[src/rtl/float_addsub_pipe.sv]
// Three-stage floating-point adder/subtractor with round-to-nearest-even and IEEE-style flags.
// Stages: unpack/align, add/normalise, round/pack. A single advance enable stalls the whole pipe.
module float_addsub_pipe #(
    parameter int EXP_WIDTH   = 5,
    parameter int MAN_WIDTH   = 10,
    parameter int FLOAT_WIDTH = 1 + EXP_WIDTH + MAN_WIDTH
) (
    input  logic                   clk,
    input  logic                   rst,
    input  logic                   in_valid,
    output logic                   in_ready,
    input  logic [FLOAT_WIDTH-1:0] float_a,
    input  logic [FLOAT_WIDTH-1:0] float_b,
    input  logic                   op_sub,
    output logic                   out_valid,
    input  logic                   out_ready,
    output logic [FLOAT_WIDTH-1:0] res,
    output logic [3:0]             flags
);
    // Handshake: a transfer happens on a rising edge where valid and ready are both high;
    // ready never depends combinationally on the same-side valid.
    localparam int SW = MAN_WIDTH + 1;          // significand with hidden bit
    localparam int AW = SW + 3;                 // significand plus guard, round, sticky
    localparam int WW = SW + MAN_WIDTH + 2;     // alignment shifter width
    localparam int XW = EXP_WIDTH + 2;          // exponent with headroom and sign
    localparam int LW = $clog2(AW + 1);
    localparam logic [EXP_WIDTH-1:0]   EXP_MAX   = '1;
    localparam logic [EXP_WIDTH-1:0]   SHIFT_LIM = EXP_WIDTH'(MAN_WIDTH + 3);
    localparam logic [FLOAT_WIDTH-1:0] QNAN      = {1'b0, {EXP_WIDTH{1'b1}}, 1'b1, {(MAN_WIDTH-1){1'b0}}};

    function automatic logic [LW-1:0] count_lz(input logic [AW-1:0] v);
        logic [LW-1:0] n;
        n = LW'(AW);
        for (int i = 0; i < AW; i++) begin
            if (v[i]) n = LW'(AW - 1 - i);
        end
        return n;
    endfunction

    logic adv;
    assign adv      = ~out_valid | out_ready;
    assign in_ready = adv;

    // ---------------- Stage 1: classify, swap, align ----------------
    logic                 sa, sb;
    logic [EXP_WIDTH-1:0] ea, eb, big_exp, small_exp, shift;
    logic [MAN_WIDTH-1:0] ma, mb, big_man, small_man;
    logic                 a_zero, b_zero, a_inf, b_inf, a_nan, b_nan, a_big, big_sign;
    logic [SW-1:0]        small_sig;
    logic [WW-1:0]        wide;
    logic [AW-1:0]        aligned;
    logic                 special;
    logic [FLOAT_WIDTH-1:0] spec_res;
    logic [3:0]           spec_flags;

    assign sa = float_a[FLOAT_WIDTH-1];
    assign ea = float_a[FLOAT_WIDTH-2:MAN_WIDTH];
    assign ma = float_a[MAN_WIDTH-1:0];
    assign sb = float_b[FLOAT_WIDTH-1] ^ op_sub;
    assign eb = float_b[FLOAT_WIDTH-2:MAN_WIDTH];
    assign mb = float_b[MAN_WIDTH-1:0];

    assign a_zero = (ea == '0);
    assign b_zero = (eb == '0);
    assign a_inf  = (ea == EXP_MAX) && (ma == '0);
    assign b_inf  = (eb == EXP_MAX) && (mb == '0);
    assign a_nan  = (ea == EXP_MAX) && (ma != '0);
    assign b_nan  = (eb == EXP_MAX) && (mb != '0);

    always_comb begin
        a_big     = {ea, ma} >= {eb, mb};
        big_sign  = a_big ? sa : sb;
        big_exp   = a_big ? ea : eb;
        big_man   = a_big ? ma : mb;
        small_exp = a_big ? eb : ea;
        small_man = a_big ? mb : ma;
        shift     = big_exp - small_exp;
        small_sig = {1'b1, small_man};
        wide      = {small_sig, {(MAN_WIDTH+2){1'b0}}} >> shift;
        // Far-shifted operands survive only as sticky; the hidden bit makes them nonzero.
        if (shift >= SHIFT_LIM) aligned = {{(SW+2){1'b0}}, 1'b1};
        else                    aligned = {wide[WW-1 -: SW+2], |wide[MAN_WIDTH-1:0]};
    end

    always_comb begin
        special    = 1'b1;
        spec_res   = '0;
        spec_flags = '0;
        if (a_nan || b_nan) begin
            spec_res = QNAN;
        end else if (a_inf && b_inf && (sa != sb)) begin
            spec_res   = QNAN;
            spec_flags = 4'b1000;
        end else if (a_inf) begin
            spec_res = {sa, EXP_MAX, {MAN_WIDTH{1'b0}}};
        end else if (b_inf) begin
            spec_res = {sb, EXP_MAX, {MAN_WIDTH{1'b0}}};
        end else if (a_zero && b_zero) begin
            spec_res = {sa & sb, {(FLOAT_WIDTH-1){1'b0}}};
        end else if (a_zero) begin
            spec_res = {sb, eb, mb};
        end else if (b_zero) begin
            spec_res = float_a;
        end else begin
            special = 1'b0;
        end
    end

    logic                   s1_valid, s1_special, s1_sign, s1_sub;
    logic [FLOAT_WIDTH-1:0] s1_spec_res;
    logic [3:0]             s1_spec_flags;
    logic [EXP_WIDTH-1:0]   s1_exp;
    logic [SW-1:0]          s1_big_sig;
    logic [AW-1:0]          s1_small;

    always_ff @(posedge clk or posedge rst) begin
        if (rst) begin
            s1_valid      <= 1'b0;
            s1_special    <= 1'b0;
            s1_sign       <= 1'b0;
            s1_sub        <= 1'b0;
            s1_spec_res   <= '0;
            s1_spec_flags <= '0;
            s1_exp        <= '0;
            s1_big_sig    <= '0;
            s1_small      <= '0;
        end else if (adv) begin
            s1_valid      <= in_valid;
            s1_special    <= special;
            s1_sign       <= big_sign;
            s1_sub        <= sa ^ sb;
            s1_spec_res   <= spec_res;
            s1_spec_flags <= spec_flags;
            s1_exp        <= big_exp;
            s1_big_sig    <= {1'b1, big_man};
            s1_small      <= aligned;
        end
    end

    // ---------------- Stage 2: add/subtract and normalise ----------------
    logic [AW:0]          sum;
    logic [LW-1:0]        lz;
    logic [AW-1:0]        norm;
    logic [MAN_WIDTH-1:0] n_man;
    logic [2:0]           n_grs;
    logic [XW-1:0]        n_exp;
    logic                 n_zero;

    always_comb begin
        if (s1_sub) sum = {1'b0, s1_big_sig, 3'b000} - {1'b0, s1_small};
        else        sum = {1'b0, s1_big_sig, 3'b000} + {1'b0, s1_small};
        lz   = count_lz(sum[AW-1:0]);
        norm = sum[AW-1:0] << lz;
        if (sum[AW]) begin
            n_man = sum[AW-1:4];
            n_grs = {sum[3], sum[2], |sum[1:0]};
            n_exp = {2'b00, s1_exp} + XW'(1);
        end else begin
            n_man = norm[AW-2:3];
            n_grs = norm[2:0];
            n_exp = {2'b00, s1_exp} - {{(XW-LW){1'b0}}, lz};
        end
        // Without a carry, a nonzero sum always normalises to a leading one.
        n_zero = ~sum[AW] & ~norm[AW-1];
    end

    logic                   s2_valid, s2_special, s2_sign, s2_zero;
    logic [FLOAT_WIDTH-1:0] s2_spec_res;
    logic [3:0]             s2_spec_flags;
    logic [XW-1:0]          s2_exp;
    logic [MAN_WIDTH-1:0]   s2_man;
    logic [2:0]             s2_grs;

    always_ff @(posedge clk or posedge rst) begin
        if (rst) begin
            s2_valid      <= 1'b0;
            s2_special    <= 1'b0;
            s2_sign       <= 1'b0;
            s2_zero       <= 1'b0;
            s2_spec_res   <= '0;
            s2_spec_flags <= '0;
            s2_exp        <= '0;
            s2_man        <= '0;
            s2_grs        <= '0;
        end else if (adv) begin
            s2_valid      <= s1_valid;
            s2_special    <= s1_special;
            s2_sign       <= s1_sign;
            s2_zero       <= n_zero;
            s2_spec_res   <= s1_spec_res;
            s2_spec_flags <= s1_spec_flags;
            s2_exp        <= n_exp;
            s2_man        <= n_man;
            s2_grs        <= n_grs;
        end
    end

    // ---------------- Stage 3: round and pack ----------------
    logic                   round_up, inexact, uflow, oflow;
    logic [MAN_WIDTH:0]     m_plus;
    logic [XW-1:0]          exp_r;
    logic [FLOAT_WIDTH-1:0] res_n;
    logic [3:0]             flags_n;

    always_comb begin
        round_up = s2_grs[2] & (s2_grs[1] | s2_grs[0] | s2_man[0]);
        inexact  = |s2_grs;
        m_plus   = {1'b0, s2_man} + {{MAN_WIDTH{1'b0}}, round_up};
        exp_r    = s2_exp + {{(XW-1){1'b0}}, m_plus[MAN_WIDTH]};
        uflow    = s2_exp[XW-1] | (s2_exp == '0);
        oflow    = exp_r >= {2'b00, EXP_MAX};
        if (s2_special) begin
            res_n   = s2_spec_res;
            flags_n = s2_spec_flags;
        end else if (s2_zero) begin
            res_n   = '0;
            flags_n = '0;
        end else if (uflow) begin
            res_n   = {s2_sign, {(FLOAT_WIDTH-1){1'b0}}};
            flags_n = 4'b0011;
        end else if (oflow) begin
            res_n   = {s2_sign, EXP_MAX, {MAN_WIDTH{1'b0}}};
            flags_n = 4'b0101;
        end else begin
            res_n   = {s2_sign, exp_r[EXP_WIDTH-1:0], m_plus[MAN_WIDTH-1:0]};
            flags_n = {3'b000, inexact};
        end
    end

    always_ff @(posedge clk or posedge rst) begin
        if (rst) begin
            out_valid <= 1'b0;
            res       <= '0;
            flags     <= '0;
        end else if (adv) begin
            out_valid <= s2_valid;
            res       <= res_n;
            flags     <= flags_n;
        end
    end
endmodule

[config.mk]
export PLATFORM = ihp-sg13g2
export DESIGN_NAME = float_addsub_pipe
export DESIGN_NICKNAME = d
export VERILOG_FILES = /design/src/rtl/float_addsub_pipe.sv
export SDC_FILE = /design/constraint.sdc
export NUM_CORES = 1
export LEC_CHECK = 0
export BUFFER_PORTS_ARGS = -buffer_cell sg13g2_buf_2
export CAP_MARGIN = 10
export CORE_ASPECT_RATIO = 2
export CORE_UTILIZATION = 50
export DETAILED_ROUTE_END_ITERATION = 6
export PLACE_DENSITY = 0.71
export SLEW_MARGIN = 5
export SYNTH_ARGS = -nofsm -noshare
export SYNTH_HDL_FRONTEND = slang
export SYNTH_SLANG_ARGS = --single-unit
[constraint.sdc]
create_clock -name clk -period 2.5 [get_ports clk]
set_input_delay 0.25 -clock clk [delete_from_list [all_inputs] [get_ports clk]]
set_output_delay 0.25 -clock clk [all_outputs]
set_load 0.01 [all_outputs]
==> flow_metrics.tcl <==
set metrics [dict create \
    tns_ns 0 \
    max_cap_viol_count 0 \
    fin_cells 1402 \
    end_kind "flip-flop" \
    pwr-share-seq 0.339 \
    drc_errors 0 \
    swShare 0.321 \
    min_path_cells 2 \
    irDropWorstVdd_v 0.00878 \
    fmax_mhz 402 \
    pwr_density_cell_nw_per_um2 526 \
    yosysTopAreaCell "dfrbpq_1" \
    crit_chain "buf_2 -> nand2b_1 -> a221oi_1 -> buf_2 -> o21ai_1 -> o21ai_1 -> xnor2_1 -> a221oi_1 -> o21ai_1 -> buf_2 -> a22oi_1 -> buf_2 -> nor4_2 -> nor4_2 -> mux2_1 -> nand2_1" \
    wl_metal4_um 5110 \
    switchingPower_mw 3.26 \
    drt-wirelength-per-cell_um 27.2 \
    io_buffer_count 58 \
    drv_slew 0 \
    clk_latency_ns 0.37 \
    hold_viol 0 \
    drv_fanout 1 \
    io_pins 59 \
    path_class "flip-flop to flip-flop" \
    crit_required_ns 2.74 \
    wl_metal3_um 11600 \
    drt-metal2-wl_um 21400 \
    period_share 0.994 \
    cts_buffer_depth 3 \
    internal-power_mw 6.89 \
    critPathTopFamily "compound AO/OA/AOI/OAI gates" \
    globalplace.congestion 0.519 \
    r2r_end "s2_exp[4]" \
    antenna_cells 0 \
    violations "fanout limit" \
    critPathMaxFanout 5 \
    cp_common_cell "buf_2" \
    seq_area_frac_synth 0.348 \
    slowest_stage "a221oi_1" \
    drtAntennaViolNets 0 \
    synth_fp_nets 1163 \
    die_w_um 161 \
    nets 1426 \
    cts_buffers 49 \
    antenna_found_initial 0 \
    synthFlopType "dfrbpq_1" \
    wl_um 38200 \
    fp-row-count 66 \
    critPathBufInv 4 \
    yosysUniqueCellTypes 36 \
    hpwl_um 30300 \
    rr_worst_depth 16 \
    place_area_um2 17200 \
    grt_max_degree 17 \
    holdPathEnd "s1_valid" \
    die_area_um2 46300 \
    syn_inst 1126 \
    grt_pass1_wl_um 57300 \
    gr-total-overflow 0 \
    drtPass1Iterations 5 \
    core_um2 31400 \
    routed_via_density 6.82 \
    hold_start "in_valid" \
    final_area_um2 19300 \
    clock_power_share 0.264 \
    worstReg2RegStart "s1_big_sig[2]" \
    outcome "finished, violations left" \
    yosys_warnings 1 \
    dp_cells 1298 \
    tightest_slew_ns 0.419 \
    syn_to_final_growth_pct 21.4 \
    start_util 0.507 \
    synth_seq_cells 113 \
    p_leak_nw 878 \
    total_power_mw 10.2 \
    reg2reg_setup_slack_ns 0.01 \
    die_height_um 287 \
    syn_area_um2 15900 \
    rsz0062_at_grt "true" \
    clkSinkCount 113 \
    synth_area_per_cell_um2 14.1 \
    cts_root_buf "buf_8" \
    synthTopCellsByCount "o21ai_1 (125), nand2_1 (121), dfrbpq_1 (113), buf_1 (85), nor2_1 (80)" \
    critPathLaunchType "flip-flop" \
    taps 0 \
    first_iter_violations 1002 \
    max_stage_delay_ns 0.27 \
    setup_viol 0 \
    cts_max_level 5 \
    num_vias 9564 \
    layout-drive-gt1-share 0.146 \
    cts_tree "built" \
    grt_pass1_vias 8292 \
    track_usage 0.109 \
    yosysTopAreaCellShare 0.348 \
    period_minus_slack_ns 2.49 \
    worstPathArrival_ns 2.73 \
    hp-class "input port to flip-flop" \
    relSlewSlack 0.833 \
    synthTopCellsByArea "dfrbpq_1 (35%), o21ai_1 (7.1%), mux2_1 (6.6%)" \
    synth_most_common_cell "o21ai_1" \
    combPwrFrac 0.398 \
    clk_pin_slew_worst_paths_ns 0.02 \
    holdWs_ns 0.0908 \
    fin_skew_ns 0.0101 \
]
-- worst max-delay path by stage --
stage / start / end / slack (ns) / cells after the start
after global routing: s1_big_sig[3] / s2_man[3] / -0.13 / 16
after floorplan: rst / flags[0] / 0.10 / 1
final: s1_big_sig[2] / s2_exp[4] / 0.01 / 16
after global placement: s1_big_sig[1] / s2_man[9] / -0.06 / 14
after CTS: s1_small[4] / s2_exp[2] / 0.003 / 17
after detailed placement: s1_big_sig[3] / s2_man[9] / -0.11 / 14
-- cell usage in the layout, fill, tap and decap left out, types with 11 or more instances in the layout --
cell type | synthesis | layout
inv_1 | 60 | 75
a22oi_1 | 61 | 61
buf_16 | 0 | 16
nor3_1 | 18 | 17
nand4_1 | 16 | 16
nand2b_1 | 35 | 32
dfrbpq_1 | 113 | 105
nor2b_1 | 41 | 40
nor4_1 | 18 | 16
nand3_1 | 38 | 38
a21oi_1 | 73 | 72
mux4_1 | 17 | 17
a221oi_1 | 28 | 28
buf_2 | 13 | 106
nand2_1 | 121 | 116
o21ai_1 | 125 | 125
xnor2_1 | 31 | 31
mux2_1 | 58 | 58
or2_1 | 11 | 11
buf_8 | 7 | 41
and2_1 | 18 | 16
xor2_1 | 14 | 14
buf_1 | 85 | 204
nor2_1 | 80 | 78
-- state kept, by name, summed over array words and instances (netlist names), 3 cells and up --
register,cells
s2_exp,7
s1_spec_res,16
s2_grs,3
s1_exp,5
s2_spec_res,16
s2_man,10
s1_big_sig,11
s1_small,14
res,16
flags,4
-- logic make-up (layout without fill, tap and decap cells) --
logic type      count (synthesis)  count (layout)  synth area share
buf+inv                       170             446            0.0817
flops                         113             113             0.348
simple gates                  425             425             0.233
mux                            75              75             0.107
compound gates                298             298             0.189
xor+xnor                       45              45            0.0411
-- layout make-up --
cell class	count	area, um^2
clock inverters	15	81.6
clock buffers	49	1500
multi-input cells	843	9150
inverters	60	327
repair buffers	322	2690
flip-flops and latches	113	5550
fillers	1687	12100
-- through the flow --
stage | utilization | setup slack, ns
floorplan | - | 0.103
global placement | 0.548 | -0.0625
detailed placement | 0.548 | -0.106
CTS | 0.600 | 0.00312
global route | 0.615 | -0.134
finish | 0.615 | 0.0148
-- metal layers --
layer   part of all wire  GRT usage  vias to the layer above
Metal5           0.00052          0                        -
Metal4              0.13     0.0220                        5
Metal3              0.30      0.112                      605
Metal2              0.56      0.330                     4344
Metal1                 -          -                     4610
-- power by group through the flow --
stage / clock [mW] / sequential [mW] / combinational [mW]
floorplan: 0 / 3.34 / 2.59
global placement: 0 / 3.43 / 3.66
detailed placement: 0 / 3.44 / 3.70
CTS: 2.68 / 3.43 / 3.75
global route: 2.78 / 3.48 / 4.39
finish: 2.68 / 3.44 / 4.04
-- what timing repair did --
action	4_1_cts	5_1_grt
hold buffers	0	0
resized for setup	3	48
setup buffers	4	38
endpoints found under the setup margin	14	19
pin swaps	5	44
No activity file was read; power rests on OpenSTA's default activity.
